File: src/rtl/dual_counter_sched_pkg.sv
// Shared encodings for the dual-counter scheduler: FSM states, datapath step
// select polarity and requester identifiers.
package dual_counter_sched_pkg;

    typedef enum logic [1:0] {
        IDLE    = 2'd0,
        RUN     = 2'd1,
        CAPTURE = 2'd2,
        DONE    = 2'd3
    } state_e;

    localparam logic STEP_FAST = 1'b0;
    localparam logic STEP_SLOW = 1'b1;

    localparam logic REQ_A = 1'b0;
    localparam logic REQ_B = 1'b1;

endpackage

File: src/rtl/dual_counter_scheduler_arb.sv
// Two-way round-robin arbiter: grants only while enabled, and remembers the
// last requester served so the other one wins the next tie.
module rr_arbiter_2
    import dual_counter_sched_pkg::*;
(
    input  logic       clk,
    input  logic       clear_n,
    input  logic [1:0] req_i,
    input  logic       enable_i,
    output logic [1:0] grant_o,
    output logic       last_served_o
);

    logic last_served_q;
    logic last_served_d;

    always_comb begin
        grant_o       = 2'b00;
        last_served_d = last_served_q;
        if (enable_i) begin
            case (req_i)
                2'b01:   grant_o = 2'b01;
                2'b10:   grant_o = 2'b10;
                2'b11:   grant_o = (last_served_q == REQ_A) ? 2'b10 : 2'b01;
                default: grant_o = 2'b00;
            endcase
        end
        if (grant_o[REQ_A]) begin
            last_served_d = REQ_A;
        end else if (grant_o[REQ_B]) begin
            last_served_d = REQ_B;
        end
    end

    // Reset to B so A wins the very first tie.
    always_ff @(posedge clk or negedge clear_n) begin
        if (!clear_n) begin
            last_served_q <= REQ_B;
        end else begin
            last_served_q <= last_served_d;
        end
    end

    assign last_served_o = last_served_q;

endmodule

File: src/rtl/dual_counter_scheduler.sv
// Dual-counter scheduler: shares one dual-nibble counter datapath between requesters A and B.
// Optional macro JOB_COUNT_EN adds the 8-bit jobs_done output counting completed jobs.
module dual_counter_scheduler
    import dual_counter_sched_pkg::*;
#(
    parameter int LEN_W = 4,
    parameter int DP_W  = 8
) (
    input  logic             clk,
    input  logic             clear_n,
    input  logic             req_a,
    input  logic             req_b,
    input  logic [LEN_W-1:0] len_a,
    input  logic [LEN_W-1:0] len_b,
    input  logic             fast_a,
    input  logic             fast_b,
    output logic             gnt_a,
    output logic             gnt_b,
    output logic             busy,
    output logic             done,
    output logic [DP_W-1:0]  result,
    output logic             dp_clear,
    output logic             dp_step_sel,
    input  logic [DP_W-1:0]  dp_value
`ifdef JOB_COUNT_EN
    ,
    output logic [7:0]       jobs_done
`endif
);

    state_e           state_q, state_d;
    logic [LEN_W-1:0] run_cnt_q, run_cnt_d;
    logic             mode_q, mode_d;
    logic [DP_W-1:0]  result_q, result_d;
    logic [1:0]       grant;
    logic             last_served;
    logic             owner_req;

    rr_arbiter_2 u_arb (
        .clk           (clk),
        .clear_n       (clear_n),
        .req_i         ({req_b, req_a}),
        .enable_i      (state_q == IDLE),
        .grant_o       (grant),
        .last_served_o (last_served)
    );

    // last_served is updated at grant time, so it also names the current owner.
    assign owner_req = (last_served == REQ_A) ? req_a : req_b;

    always_comb begin
        state_d   = state_q;
        run_cnt_d = run_cnt_q;
        mode_d    = mode_q;
        result_d  = result_q;
        case (state_q)
            IDLE: begin
                if (grant != 2'b00) begin
                    run_cnt_d = grant[REQ_B] ? len_b : len_a;
                    mode_d    = grant[REQ_B] ? fast_b : fast_a;
                    state_d   = RUN;
                end
            end
            RUN: begin
                if (!owner_req) begin
                    state_d = IDLE;
                end else if (run_cnt_q == '0) begin
                    state_d = CAPTURE;
                end else begin
                    run_cnt_d = run_cnt_q - LEN_W'(1);
                end
            end
            CAPTURE: begin
                if (!owner_req) begin
                    state_d = IDLE;
                end else begin
                    result_d = dp_value;
                    state_d  = DONE;
                end
            end
            DONE:    state_d = IDLE;
            default: state_d = IDLE;
        endcase
    end

    always_ff @(posedge clk or negedge clear_n) begin
        if (!clear_n) begin
            state_q   <= IDLE;
            run_cnt_q <= '0;
            mode_q    <= 1'b0;
            result_q  <= '0;
        end else begin
            state_q   <= state_d;
            run_cnt_q <= run_cnt_d;
            mode_q    <= mode_d;
            result_q  <= result_d;
        end
    end

    assign busy        = (state_q != IDLE);
    assign gnt_a       = busy && (last_served == REQ_A);
    assign gnt_b       = busy && (last_served == REQ_B);
    assign done        = (state_q == DONE);
    assign result      = result_q;
    assign dp_clear    = (state_q != RUN);
    assign dp_step_sel = (state_q == RUN && mode_q) ? STEP_FAST : STEP_SLOW;

`ifdef JOB_COUNT_EN
    logic [7:0] jobs_q;

    always_ff @(posedge clk or negedge clear_n) begin
        if (!clear_n) begin
            jobs_q <= '0;
        end else if (state_q == DONE) begin
            jobs_q <= jobs_q + 8'd1;
        end
    end

    assign jobs_done = jobs_q;
`endif

endmodule

File: config.mk
export PLATFORM = ihp-sg13g2
export DESIGN_NAME = dual_counter_scheduler
export DESIGN_NICKNAME = d
export VERILOG_FILES = /design/src/rtl/dual_counter_sched_pkg.sv /design/src/rtl/dual_counter_scheduler_arb.sv /design/src/rtl/dual_counter_scheduler.sv
export SDC_FILE = /design/constraint.sdc
export NUM_CORES = 1
export LEC_CHECK = 0
export ABC_CLOCK_PERIOD_IN_PS = 800
export BUFFER_PORTS_ARGS = -buffer_cell sg13g2_buf_4
export CAP_MARGIN = 10
export CORE_AREA = 20 20 83 86
export DETAILED_ROUTE_END_ITERATION = 12
export DIE_AREA = 0 0 103 106
export PLACE_DENSITY_LB_ADDON = 0.25
export SYNTH_ARGS = -nofsm -noshare
export SYNTH_HDL_FRONTEND = slang
export SYNTH_SLANG_ARGS = --single-unit
File: constraint.sdc
create_clock -name clk -period 0.8 [get_ports clk]
set_input_delay 0.04 -clock clk [delete_from_list [all_inputs] [get_ports clk]]
set_output_delay 0.04 -clock clk [all_outputs]
set_load 0.02 [all_outputs]
[Word-level counts from Yosys, hierarchy flattened]
Cells that the tools add are included.
Storage, ports and cells
  input port bits: 22
  output and inout port bits: 14
  logic and storage cells: 48
  register bits: 16
Operators by class
  reductions and logical operators: 12
  equal/unequal tests: 11
  add/subtract/negate cells: 1
  mux-type cells: 18
  bitwise operators: 1
Operators by type and width (count)
  4-bit two-way mux: 4
  2-bit two-way mux: 6
  2-bit == test, second input constant: 4
  2-bit case mux with 4 select lines: 1
  4-bit case mux with 2 select lines: 1
  2-bit != test, second input constant: 3
  2-bit case mux with 3 select lines: 1
  2-bit AND reduction: 3
  2-bit nonzero test: 3
  1-bit two-way mux: 5
  2-bit by 1-bit == test with 1-bit output, second input constant: 2
  4-bit logical NOT: 1
  4-bit AND reduction: 1
  4-bit by 1-bit subtractor with 4-bit output, second input constant: 1
  1-bit logical AND: 3
  3-bit != test, second input constant: 1
  2-bit logical NOT: 1
  2-bit by 1-bit != test with 1-bit output, second input constant: 1
  1-bit inverter: 1

[Depth between registers and ports, before layout]
Gate-level depths: netlist of the first run.
  word-level depth: 6
  mapped depth: 6
  gate-level depth less buffers: 6

[By module]
A second synthesis of the first run with hierarchy kept.
Second synthesis, totals
  cell total of the unflattened synthesis: 83
  area total of the unflattened synthesis: 1498.6 um^2
By module, submodules not included
  dual_counter_scheduler: area each 1386.1 um^2, cells an instance 75, times used 1, sequential area each 734.8 um^2
  rr_arbiter_2: area each 112.5 um^2, cells an instance 8, times used 1, sequential area each 49.0 um^2

[Worst setup path before layout of the first run]
Ideal clock, no wire load.
  path kind: register -> register
  start point: register state_q[0]
  end point: register run_cnt_q[2]
  setup slack: -0.128 ns
  cell stages (with the launch flop): 7
  clock period less this slack: 0.928 ns
  library setup time: 0.129 ns
  path buffers: 0
  required time: 0.671 ns
  arrival: 0.799 ns
  cells stage by stage: dfrbpq_1 > nor2b_2 > inv_1 > nor3_1 > a22oi_1 > o21ai_1 > a22oi_1
Between the ends
  word-level cells in the longest chain between the ends: 5
  elaborated cells between the ends (all ways): 12
  those cells by class: eq/ne: 4; mux: 4; reduce/logical: 4
Ends and longest elaborated chain
  from (decl): line dual_counter_scheduler.sv:31  | state_e state_q, state_d;
  from (signal assigned): line dual_counter_scheduler.sv:93  | state_q <= state_d;
  2-bit logical NOT: line dual_counter_scheduler.sv:43, dual_counter_scheduler.sv:56
  2-bit two-way mux: line dual_counter_scheduler_arb.sv:20  | if (enable_i) begin
  2-bit nonzero test (no source line) or 4-bit two-way mux (tied branches)
  2-bit != test (no source line) or 4-bit two-way mux (tied branches)
  4-bit AND reduction (no source line) or 4-bit case mux with 2 select lines (tied branches)
  to (signal assigned): line dual_counter_scheduler.sv:94  | run_cnt_q <= run_cnt_d;
  to (decl): line dual_counter_scheduler.sv:32  | logic [LEN_W-1:0] run_cnt_q, run_cnt_d;
Several ways; a longest one is shown, not always the timed one. The select of a mux whose other input is x is not followed.
A chain may end at the register's enable or synchronous reset.

[Worst setup path in the final report of the first run]
  start point: register state_q[0]
  end point: register mode_q
Between the ends
  word-level cells in the longest chain between the ends: 4
  elaborated cells between the ends (all ways): 5
  those cells by class: mux: 2; reduce/logical: 3
Ends and longest elaborated chain
  2-bit logical NOT *: line dual_counter_scheduler.sv:43, dual_counter_scheduler.sv:56
  2-bit two-way mux: line dual_counter_scheduler_arb.sv:20
  2-bit nonzero test (no source line)
  2-bit AND reduction (no source line)
  to (signal assigned): line dual_counter_scheduler.sv:95  | mode_q <= mode_d;
  to (decl): line dual_counter_scheduler.sv:33  | logic mode_q, mode_d;
Mark *: on every way between the ends. The rest lies on a longest branch, timed or not.

==> results of run 1 <==
-- per-stage QoR --
step	instances	setup TNS [ns]	setup slack, ns
after floorplan	94	-0.2164	-0.06585
after global placement	152	-0.1743	-0.04424
after detailed placement	152	-0.6447	-0.1356
after CTS	164	-1.033	-0.1191
after global routing	168	-2.665	-0.2149
final	168	-1.602	-0.1515
-- what timing repair did --
item | in CTS | in global routing
setup buffers | 5 | 6
resized for setup | 12 | 13
pin swaps | 8 | 3
endpoints found under the setup margin | 19 | 22
endpoints found under the hold margin | 0 | 0
-- synth_stat cells, drive strengths merged (2+ instances only) --
| library cell | count |
|---|---|
| a22oi | 5 |
| a21oi | 11 |
| nand2 | 6 |
| dfrbpq | 16 |
| nor2b | 3 |
| or2 | 2 |
| inv | 9 |
| and2 | 2 |
| o21ai | 13 |
| nor2 | 8 |
| nand2b | 3 |
| mux2 | 10 |
| buf | 2 |
-- registers in the layout, indices dropped and copies added (netlist names) --
signal               flops
u_arb.last_served_o      1
result                   8
run_cnt_q                4
mode_q                   1
state_q                  2
-- cells in the final DEF (no fill, tap or decap), types with 2 or more instances in the layout --
cell             instances
sg13g2_o21ai_1          13
sg13g2_nand2b_1          2
sg13g2_nor2b_2           2
sg13g2_nand2_2           4
sg13g2_buf_1            25
sg13g2_nand2_1           2
sg13g2_dfrbpq_1         13
sg13g2_inv_1             6
sg13g2_buf_2            11
sg13g2_a22oi_1           5
sg13g2_buf_8             8
sg13g2_inv_2             2
sg13g2_nor2_2            2
sg13g2_dfrbpq_2          3
sg13g2_mux2_1           10
sg13g2_a21oi_1           8
sg13g2_buf_4            31
sg13g2_nor2_1            6
sg13g2_a21oi_2           3
sg13g2_or2_1             2
-- routing by layer --
metal / share of wire / wire (um) / global-route usage / up-vias
Metal5: 0 / 0 / 0 / -
Metal4: 0.022 / 92 / 0 / 0
Metal3: 0.42 / 1746 / 0.07867 / 16
Metal2: 0.56 / 2306 / 0.1536 / 413
Metal1: - / - / - / 487
-- kinds of logic after synthesis --
group                  Yosys count  synth area share
AOI/OAI and AO/OA               30            0.1829
buffers and inverters           11           0.06137
DFF                             16            0.4910
muxes                           10            0.1136
and+or+nand+nor                 27            0.1512
-- power groups by stage --
stage	Clock [mW]	Combinational [mW]	Sequential (mW)
2_1_floorplan	0	0.953	1.89
3_3_place_gp	0	1.86	1.77
3_5_place_dp	0	1.91	1.80
4_1_cts	0.366	2.16	1.79
5_1_grt	0.392	2.70	1.82
6_report	0.363	2.52	1.79
-- worst min path at each step --
stage	startpoint	to	slack (ns)
3_3_place_gp	dp_value[0]	result[0]$_DFFE_PN0P_	0.24
6_report	dp_value[7]	result[7]$_DFFE_PN0P_	0.04
4_1_cts	dp_value[1]	result[1]$_DFFE_PN0P_	0.04
2_1_floorplan	clear_n	mode_q$_DFFE_PN0P_	0.14
3_5_place_dp	dp_value[1]	result[1]$_DFFE_PN0P_	0.24
5_1_grt	dp_value[4]	result[4]$_DFFE_PN0P_	0.03
-- final cells by class --
class                      instances  area [um2]  area share
sequential                        16       789.3      0.3076
timing repair buffer              68       898.1      0.3501
inverter                           9       58.06     0.02263
clock buffer                       8       67.13     0.02617
multi-input combinational         67       753.0      0.2935
-- worst reg2reg max path: cells and delay by family, from the launching register on --
family | cells | stage delay [ns]
buffers and inverters | 4 | 0.34
DFF | 1 | 0.21
and+or+nand+nor | 2 | 0.14
muxes | 1 | 0.15
==> results.txt, run 1 <==
----------------------------------------------------
[Outcome]
  Status ... finished with violations
  Failing checks ... setup timing

[Timing]
  Post-layout min period ... 0.9515 ns
  RSZ-0062 raised after global routing ... yes
  Worst-case headroom to the max-slew limit ... 0.9091
  Maximum clock rate ... 1.051 GHz
  Count of endpoints failing hold in the final timing report ... 0
  Slew @ Worst Pin ... 0.2279 ns
  Setup Skew ... between 0.003 and 0.004 ns
  Worst Slack Setup Final ... -0.1515 ns
  Tcrit/Tclk final ... 1.189
  Final setup violation count ... 22
  Min Hold Slack ... 0.04442 ns
  Slew Viols, Final ... 0
  Number of max-fanout violations in the final report ... 0

[Worst setup path]
  Largest stage delay on the critical path ... 0.21 ns
  Number of logic stages on the critical path including buffering ... 7
  Critical path launch point type ... flop
  Data required time at the worst endpoint ... 0.87 ns
  Worst-path fanout max ... 4
  FF-to-FF Start ... state_q[0]$_DFFE_PN0P_
  Crit path capture ... mode_q$_DFFE_PN0P_
  Critical setup path kind ... flop to flop
  Reg2Reg Setup Slack ... -0.15 ns
  R2r endpoint ... mode_q$_DFFE_PN0P_
  Reg2reg path depth ... 7
  Worst Setup SP ... state_q[0]$_DFFE_PN0P_
  Crit path buf inv count ... 4
  Cell breakdown of the critical path ... buf_1 > buf_8 > nor2_2 > buf_2 > buf_1 > nand2_2 > mux2_1
  Library cell contributing the largest single delay on the critical path ... sg13g2_dfrbpq_2
  Worst Path Arrival ... 1.02 ns
  Library cell appearing most often on the critical path ... sg13g2_buf_1
  Top cell family by delay on the critical path ... buffers and inverters
  Kind of capture point of the worst setup path ... flop

[Routing]
  Drt total wl ... ~4100 um
  Via count normalized by instance count ... ~5.5
  Number of iterations in the first detailed-routing pass ... 4
  Via count ... 916
  DRT iter0 DRCs ... 77
  Final antenna-violating net count ... 0
  Routed wire length per instance ... about 25 um
  Residual DRC ... 0

[Clock network]
  Clock transition at the register clock pins on the worst setup and hold paths after CTS ... 0.06 ns
  Number of buffers added by the clock tree synthesis step ... 5
  Total number of H-tree levels ... 2
  TritonCTS clock tree ... done
  Post-CTS Hold Buffers ... 0
  Num Clock Sinks ... 16
  Root Driver ... sg13g2_buf_2
  Maximum count of clock buffers along a single path ... 2
  Later-pin clock latency in the skew report ... 0.18 ns

[Power]
  Static power due to leakage ... about 98 nW
  Part of the power in the clock network ... 0.078
  Sequential group share of total power ... 0.382
  Switching Power ... 1.463 mW
  Internal power ... ~3.2 mW
  Total power after layout ... 4.673 mW
  Switching share of power ... 0.3131
  Largest voltage drop on the vdd net ... 10.45 mV
  Power density over cell area ... 1821 mW/mm2
  Share of total power in combinational logic ... 0.540

[Yosys]
  Number of register bits inferred by synthesis ... 16
  Yosys cell types ... 22
  Top-area cell type share of the netlist area ... 0.4910
  Most common flop cell mapped by yosys ... sg13g2_dfrbpq_1
  Number of nets in the synthesized netlist ... 116
  Top area cells in the synthesized netlist ... sg13g2_dfrbpq_1, sg13g2_mux2_1, sg13g2_o21ai_1
  Average cell area after synthesis ... 16.99 um2
  Combined area of all synthesized cells ... 0.001597 mm2
  Number of instances in the synthesized netlist ... 94
  Count of synthesis-stage warnings from yosys ... 1
  Top cell type by total area after synthesis ... sg13g2_dfrbpq_1
  Sequential element share of the synthesized area ... 0.4910

[Floorplan]
  Number of tap cells inserted ... 0
  Initial cell density of the core ... 0.4231
  Die Span X ... ~100 um
  I/O Pins ... 36
  Die Footprint ... 0.01092 mm2
  Floorplan row count ... 16
  Die boundary height ... 106 um
  Floorplan core area ... ~0.0038 mm2

[Min path]
  Worst hold-check path type ... input port to flop
  Hold Path Stages ... 2

[Placed design]
  Area after DPL ... 0.002275 mm2
  Placed wire-length estimate after detailed placement ... 3301 um
  Port Buf Inserts ... 35
  Final weighted congestion in routability-driven placement ... 0.5345

[GRT]
  Vias in the first global route ... 965
  Overall fraction of global-route tracks in use ... 0.05520
  Global-route wire length before repair ... 6480 um
  Pin count of the biggest net entering global routing ... 9
  Initial antenna violation count ... 0
  Remaining global-route overflow ... 0

[Layout]
  Count of antenna diodes in the layout ... 0
  Core occupancy in the finished layout ... 0.6798
  Number of nets at the end of the flow ... 189
  Final Cell Area ... 0.002566 mm2
  Area delta synth->final ... 60.68%
  Proportion of layout cells with a drive suffix above 1 ... 0.4226
  Fillcell total ... 186

[Run]
  Max-cap viol count ... 0

----------------------------------------------------
No activity file was read; power rests on OpenSTA's default activity.
==> run 2: changes to the inputs <==
==> constraint.sdc (replaced) <==
create_clock -name clk -period 0.8 [get_ports clk]
set_input_delay 0.08 -clock clk [delete_from_list [all_inputs] [get_ports clk]]
set_output_delay 0.08 -clock clk [all_outputs]
set_load 0.02 [all_outputs]
==> results.txt, run 2 (synthesized netlist as in run 1, its figures left out) <==
----------------------------------------------------
[Min path]
  Worst hold-check path type ... input port to flop
  Hold Path Stages ... 2 (unchanged)
  Startpoint of the lowest-slack hold path ... dp_value[0]
  Capture endpoint of the worst hold path ... result[0]$_DFFE_PN0P_

[Layout]
  Count of antenna diodes in the layout ... 0 (unchanged)
  Multi-input combinational cell area ... 731.2 um2 (-2.9%)
  Most used cells in the layout excluding fill and tap cells ... sg13g2_buf_4, sg13g2_buf_1, sg13g2_o21ai_1, sg13g2_dfrbpq_1, sg13g2_buf_2
  Area used by sequential logic in the layout ... 789.3 um2 (unchanged)
  Number of nets at the end of the flow ... 189 (unchanged)
  Area delta synth->final ... 58.64%
  Proportion of layout cells with a drive suffix above 1 ... 0.4048 (-0.01786)
  Core occupancy in the finished layout ... 0.6712 (-0.008654)
  Fillcell total ... 187 (+0.54%)
  Max reg flops ... 8 (unchanged)
  Most common library cell in the layout ignoring fill and taps ... sg13g2_buf_4
  Non-Filler Instances ... 168 (unchanged)

[Outcome]
  Status ... finished with violations
  Failing checks ... setup timing

[Power]
  Power density over cell area ... 1804 mW/mm2 (-0.95%)
  Largest voltage drop on the vdd net ... 21.40 mV (+100%)
  Static power due to leakage ... 100.9 nW (+2.5%)
  Total power after layout ... 4.569 mW (-2.2%)

[GRT]
  Initial antenna violation count ... 0 (unchanged)
  Global-route wire length before repair ... 6328 um (-2.3%)
  Remaining global-route overflow ... 0 (unchanged)
  Pin count of the biggest net entering global routing ... 9 (unchanged)
  Vias in the first global route ... 958 (-0.73%)
  Overall fraction of global-route tracks in use ... 0.05414 (-0.001060)

[Floorplan]
  Die boundary height ... 106 um (unchanged)
  Floorplan core area ... 0.003774 mm2 (unchanged)
  Initial cell density of the core ... 0.4231 (unchanged)
  Number of tap cells inserted ... 0 (unchanged)
  Die Span X ... 103 um (unchanged)
  I/O Pins ... 36 (unchanged)
  Floorplan row count ... 16 (unchanged)
  Die Footprint ... 0.01092 mm2 (unchanged)

[Worst setup path]
  R2r endpoint ... run_cnt_q[1]$_DFFE_PN0P_
  Critical path launch point type ... flop
  Reg2reg path depth ... 5 (-2)
  FF-to-FF Start ... state_q[0]$_DFFE_PN0P_
  Worst Path Arrival ... 1.02 ns (about the same)
  Critical setup path kind ... flop to flop
  Reg2Reg Setup Slack ... -0.15 ns (about the same)
  Data required time at the worst endpoint ... 0.86 ns (about the same)
  Kind of capture point of the worst setup path ... flop
  Worst-path fanout max ... 4 (unchanged)

[Clock network]
  Root Driver ... sg13g2_buf_2
  Number of buffers added by the clock tree synthesis step ... 5 (unchanged)
  Num Clock Sinks ... 16 (unchanged)
  Total number of H-tree levels ... 2 (unchanged)
  TritonCTS clock tree ... done
  Clock transition at the register clock pins on the worst setup and hold paths after CTS ... 0.06 ns (about the same)
  Maximum count of clock buffers along a single path ... 2 (unchanged)
  Later-pin clock latency in the skew report ... 0.18 ns (about the same)

[Run]
  Max-cap viol count ... 0 (unchanged)

[Routing]
  DRT iter0 DRCs ... 54 (-30%)
  Final antenna-violating net count ... 0 (unchanged)
  Routed wire length per instance ... 24.85 um (+0.68%)
  Via count normalized by instance count ... 5.577 (+2.3%)
  Via count ... 937 (+2.3%)
  Drt total wl ... 4174 um (+0.68%)
  Number of iterations in the first detailed-routing pass ... 4 (unchanged)
  Residual DRC ... 0 (unchanged)

[Timing]
  Worst Slack Setup Final ... -0.1525 ns (-0.0009440 ns)
  Worst-case headroom to the max-slew limit ... 0.9104 (+0.001286)
  Number of max-fanout violations in the final report ... 0 (unchanged)
  Min Hold Slack ... 0.08639 ns (+0.04197 ns)
  Slew Viols, Final ... 0 (unchanged)
  Maximum clock rate ... 1.050 GHz (about the same)
  RSZ-0062 raised after global routing ... yes
  Post-layout min period ... 0.9525 ns (+0.0009440 ns)
  Final setup violation count ... 21 (-4.5%)
  Slew @ Worst Pin ... 0.2247 ns (-0.003224 ns)
  Setup Skew ... 0.004844 ns (+0.001063 ns)
  Count of endpoints failing hold in the final timing report ... 0 (unchanged)
  Tcrit/Tclk final ... 1.191 (about the same)

[Placed design]
  Worst-case setup slack after placement ... -0.1403 ns (-0.004621 ns)
  Placed Cells incl. Taps ... 152 (unchanged)
  Port Buf Inserts ... 35 (unchanged)
  Placed wire-length estimate after detailed placement ... 3369 um (+2.1%)
  Final weighted congestion in routability-driven placement ... 0.5294 (-0.95%)

----------------------------------------------------
[run 2: layer usage]
metal	vias up	wire, um	share of wire	track usage
Metal1	484	-	-	-
Metal2	416	2288	0.55	0.1517
Metal3	37	1733	0.42	0.07571
Metal5	-	0	0	0
Metal4	0	153	0.037	0.0009195
[run 2: worst max-delay path: stages, from the launching register on]
cell             delay [ns]
sg13g2_dfrbpq_2        0.22
sg13g2_nor2b_2         0.15
sg13g2_nand3_1         0.15
sg13g2_a221oi_1        0.15
sg13g2_nand2b_1        0.11
sg13g2_o21ai_1         0.06
[run 2: what timing repair did]
item                                    in CTS  in global routing
setup buffers                                4                  6
pin swaps                                    5                  5
endpoints found under the setup margin      21                 22
endpoints found under the hold margin        0                  0
resized for setup                            5                 14
hold buffers                                 0                  0
[run 2: area by class of cell]
type / count / area share
Multi-Input combinational cell: 67 / 0.2887
Clock buffer: 8 / 0.02650
Sequential cell: 16 / 0.3116
Timing Repair Buffer: 68 / 0.3510
Inverter: 9 / 0.02221
[run 2: where the power goes]
group	total (mW)	internal [mW]	switching, mW
clock network	0.348	0.166	0.183
registers	1.78	1.63	0.155
logic	2.44	1.37	1.07
total	4.57	3.16	1.41
[run 2: through the flow]
stage / instance area [um2] / TNS (ns)
floorplan: 1611 / -0.2164
finish: 2533 / -1.515
global placement: 2275 / -0.3047
global route: 2533 / -2.600
detailed placement: 2275 / -0.7144
CTS: 2384 / -1.208
[run 2: worst max path at each step]
stage                                      start                       end  slack, ns  depth (start not counted)
after global placement    state_q[1]$_DFFE_PN0P_  run_cnt_q[2]$_DFFE_PN0P_      -0.04                          5
after global routing      state_q[0]$_DFFE_PN0P_  run_cnt_q[1]$_DFFE_PN0P_      -0.20                          5
after detailed placement  state_q[0]$_DFFE_PN0P_  run_cnt_q[1]$_DFFE_PN0P_      -0.14                          5
final                     state_q[0]$_DFFE_PN0P_  run_cnt_q[1]$_DFFE_PN0P_      -0.15                          5
after CTS                 state_q[0]$_DFFE_PN0P_  run_cnt_q[1]$_DFFE_PN0P_      -0.13                          5
after floorplan           state_q[0]$_DFFE_PN0P_  run_cnt_q[1]$_DFFE_PN0P_      -0.07                          5
==> run 3: changes to the inputs <==
- PLACE_DENSITY: default -> 0.7
- PLACE_DENSITY_LB_ADDON: 0.25 -> default
==> results.txt, run 3 (synthesized netlist as in run 1, its figures left out) <==
----------------------------------------------------
[Worst setup path]
  Top cell family by delay on the critical path ... compound AO/OA/AOI/OAI gates
  Critical setup path kind ... flop to flop
  Data required time at the worst endpoint ... 0.86 ns (about the same)
  Cell breakdown of the critical path ... buf_2 > o21ai_1 > a21oi_2 > a21oi_2 > nand2_2 > a22oi_1
  Critical path launch point type ... flop
  Library cell contributing the largest single delay on the critical path ... sg13g2_dfrbpq_2
  Kind of capture point of the worst setup path ... flop
  Library cell appearing most often on the critical path ... sg13g2_a21oi_2
  Worst-path fanout max ... 5 (+1)
  Crit path buf inv count ... 1 (+1)
  Worst Path Arrival ... 1.02 ns (about the same)
  Largest stage delay on the critical path ... 0.21 ns (about the same)

[Placed design]
  Port Buf Inserts ... 35 (unchanged)
  Final weighted congestion in routability-driven placement ... 0.5562 (+5.1%)
  Area after DPL ... 0.002275 mm2 (unchanged)
  Placed wire-length estimate after detailed placement ... 3114 um (-7.6%)
  Worst-case setup slack after placement ... -0.1056 ns (+0.03467 ns)

[Clock network]
  Total number of H-tree levels ... 2 (unchanged)
  Post-CTS Hold Buffers ... 0 (unchanged)
  Number of buffers added by the clock tree synthesis step ... 5 (unchanged)
  TritonCTS clock tree ... done
  Num Clock Sinks ... 16 (unchanged)
  Maximum count of clock buffers along a single path ... 2 (unchanged)
  Clock transition at the register clock pins on the worst setup and hold paths after CTS ... 0.06 ns (about the same)
  Root Driver ... sg13g2_buf_2
  Later-pin clock latency in the skew report ... 0.19 ns (about the same)

[Routing]
  DRT iter0 DRCs ... 76 (+41%)
  Routed wire length per instance ... 24.07 um (-3.1%)
  Metal3 Routed Length ... 1984 um (+14%)
  Via count normalized by instance count ... 5.718 (+2.5%)
  Residual DRC ... 0 (unchanged)
  Metal4 Routed Length ... 212 um (+39%)
  Drt total wl ... 4189 um (+0.36%)
  Via count ... 995 (+6.2%)
  Wl on Metal2 ... 1992 um (-13%)
  Number of iterations in the first detailed-routing pass ... 4 (unchanged)
  Final antenna-violating net count ... 0 (unchanged)

[GRT]
  Grt Metal4 use ... 0.0009195 (unchanged)
  Vias in the first global route ... 950 (-0.84%)
  Remaining global-route overflow ... 0 (unchanged)
  Initial antenna violation count ... 0 (unchanged)
  Routing layer with the top usage in global route ... Metal2
  Global-route wire length before repair ... 6163 um (-2.6%)
  Overall fraction of global-route tracks in use ... 0.05346 (-0.0006743)
  Pin count of the biggest net entering global routing ... 9 (unchanged)
  Metal3 usage in global routing ... 0.08624 (+0.01053)
  GR Util Metal2 ... 0.1338 (-0.01793)

[Floorplan]
  Floorplan row count ... 16 (unchanged)
  Die Footprint ... 0.01092 mm2 (unchanged)
  Initial cell density of the core ... 0.4231 (unchanged)
  I/O Pins ... 36 (unchanged)
  Number of tap cells inserted ... 0 (unchanged)
  Die Span X ... 103 um (unchanged)
  Die boundary height ... 106 um (unchanged)
  Floorplan core area ... 0.003774 mm2 (unchanged)

[Timing]
  Final setup violation count ... 21 (unchanged)
  Worst-case headroom to the max-slew limit ... 0.9397 (+0.02930)
  Tcrit/Tclk final ... 1.198 (+0.007584)
  Maximum clock rate ... 1.043 GHz (-0.63%)
  Count of endpoints failing hold in the final timing report ... 0 (unchanged)
  Worst Slack Setup Final ... -0.1585 ns (-0.006067 ns)
  Post-layout min period ... 0.9585 ns (+0.006067 ns)
  Slew Viols, Final ... 0 (unchanged)
  RSZ-0062 raised after global routing ... yes
  Slew @ Worst Pin ... 0.1512 ns (-0.07346 ns)
  Number of max-fanout violations in the final report ... 0 (unchanged)
  Setup Skew ... 0.004438 ns (-0.0004052 ns)

[Power]
  Power density over cell area ... 1811 mW/mm2 (+0.39%)
  Static power due to leakage ... 98.86 nW (-2.0%)
  Switching Power ... 1.468 mW (+4.4%)
  Internal power ... 3.270 mW (+3.4%)
  Total power after layout ... 4.738 mW (+3.7%)
  Sequential group share of total power ... 0.379 (-0.011)
  Share of total power in combinational logic ... 0.545 (+0.011)
  Part of the power in the clock network ... 0.075 (about the same)
  Largest voltage drop on the vdd net ... 13.08 mV (-39%)
  Switching share of power ... 0.3099 (+0.002102)

[Run]
  Max-cap viol count ... 0 (unchanged)

[Layout]
  Most used cells in the layout excluding fill and tap cells ... sg13g2_buf_4, sg13g2_buf_1, sg13g2_buf_2, sg13g2_o21ai_1, sg13g2_dfrbpq_1
  Max reg flops ... 8 (unchanged)
  Most common library cell in the layout ignoring fill and taps ... sg13g2_buf_4
  Count of antenna diodes in the layout ... 0 (unchanged)
  Proportion of layout cells with a drive suffix above 1 ... 0.4253 (+0.02053)
  Number of nets at the end of the flow ... 195 (+3.2%)
  Core occupancy in the finished layout ... 0.6933 (+0.02211)
  Final Cell Area ... 0.002616 mm2 (+3.3%)
  Area delta synth->final ... 63.86%

[Min path]
  Worst hold-check path type ... input port to flop

[Outcome]
  Failing checks ... setup timing
  Status ... finished with violations

----------------------------------------------------
-- run 3: repair_timing --
| action | 4_1_cts | 5_1_grt |
|---|---|---|
| setup endpoints to repair | 21 | 21 |
| setup buffers | 3 | 11 |
| pin swaps | 4 | 7 |
| gates resized for setup | 8 | 21 |
-- run 3: path summary, 6_finish.rpt --
check                                               from                        to  slack [ns]  cells after the start
min in group asynchronous                        clear_n     result[5]$_DFFE_PN0P_        0.10                      1
worst min-delay path                         dp_value[4]     result[4]$_DFFE_PN0P_        0.08                      2
worst max register to register    state_q[0]$_DFFE_PN0P_  run_cnt_q[2]$_DFFE_PN0P_       -0.16                      6
worst min register to register  run_cnt_q[3]$_DFFE_PN0P_  run_cnt_q[3]$_DFFE_PN0P_        0.33                      2
max in group asynchronous                        clear_n    state_q[1]$_DFFE_PN0P_        0.50                      2
worst max-delay path              state_q[0]$_DFFE_PN0P_  run_cnt_q[2]$_DFFE_PN0P_       -0.16                      6
-- run 3: layer usage --
layer | vias to the layer above | part of all wire
Metal5 | - | 0
Metal4 | 0 | 0.051
Metal3 | 41 | 0.47
Metal2 | 456 | 0.48
Metal1 | 498 | -
-- run 3: power groups by stage --
stage	logic, mW	clock network, mW	registers (mW)
finish	2.58	0.357	1.80
global route	2.79	0.396	1.82
CTS	2.01	0.364	1.78
detailed placement	1.89	0	1.79
global placement	1.86	0	1.78
floorplan	0.953	0	1.89
-- run 3: through the flow --
step	std cells	hold slack, ns	TNS [ns]
5_1_grt	174	0.06479	-3.108
3_5_place_dp	152	0.2795	-0.6576
3_3_place_gp	152	0.2740	-0.4006
4_1_cts	163	0.07739	-1.375
2_1_floorplan	94	0.1770	-0.2164
6_report	174	0.07764	-1.811
-- run 3: layout make-up --
cell class              count  area (um2)
fillers                   174        1158
repair buffers             74       954.4
flip-flops and latches     16       789.3
multi-input cells          67       747.5
clock buffers               8       67.13
inverters                   9       58.06
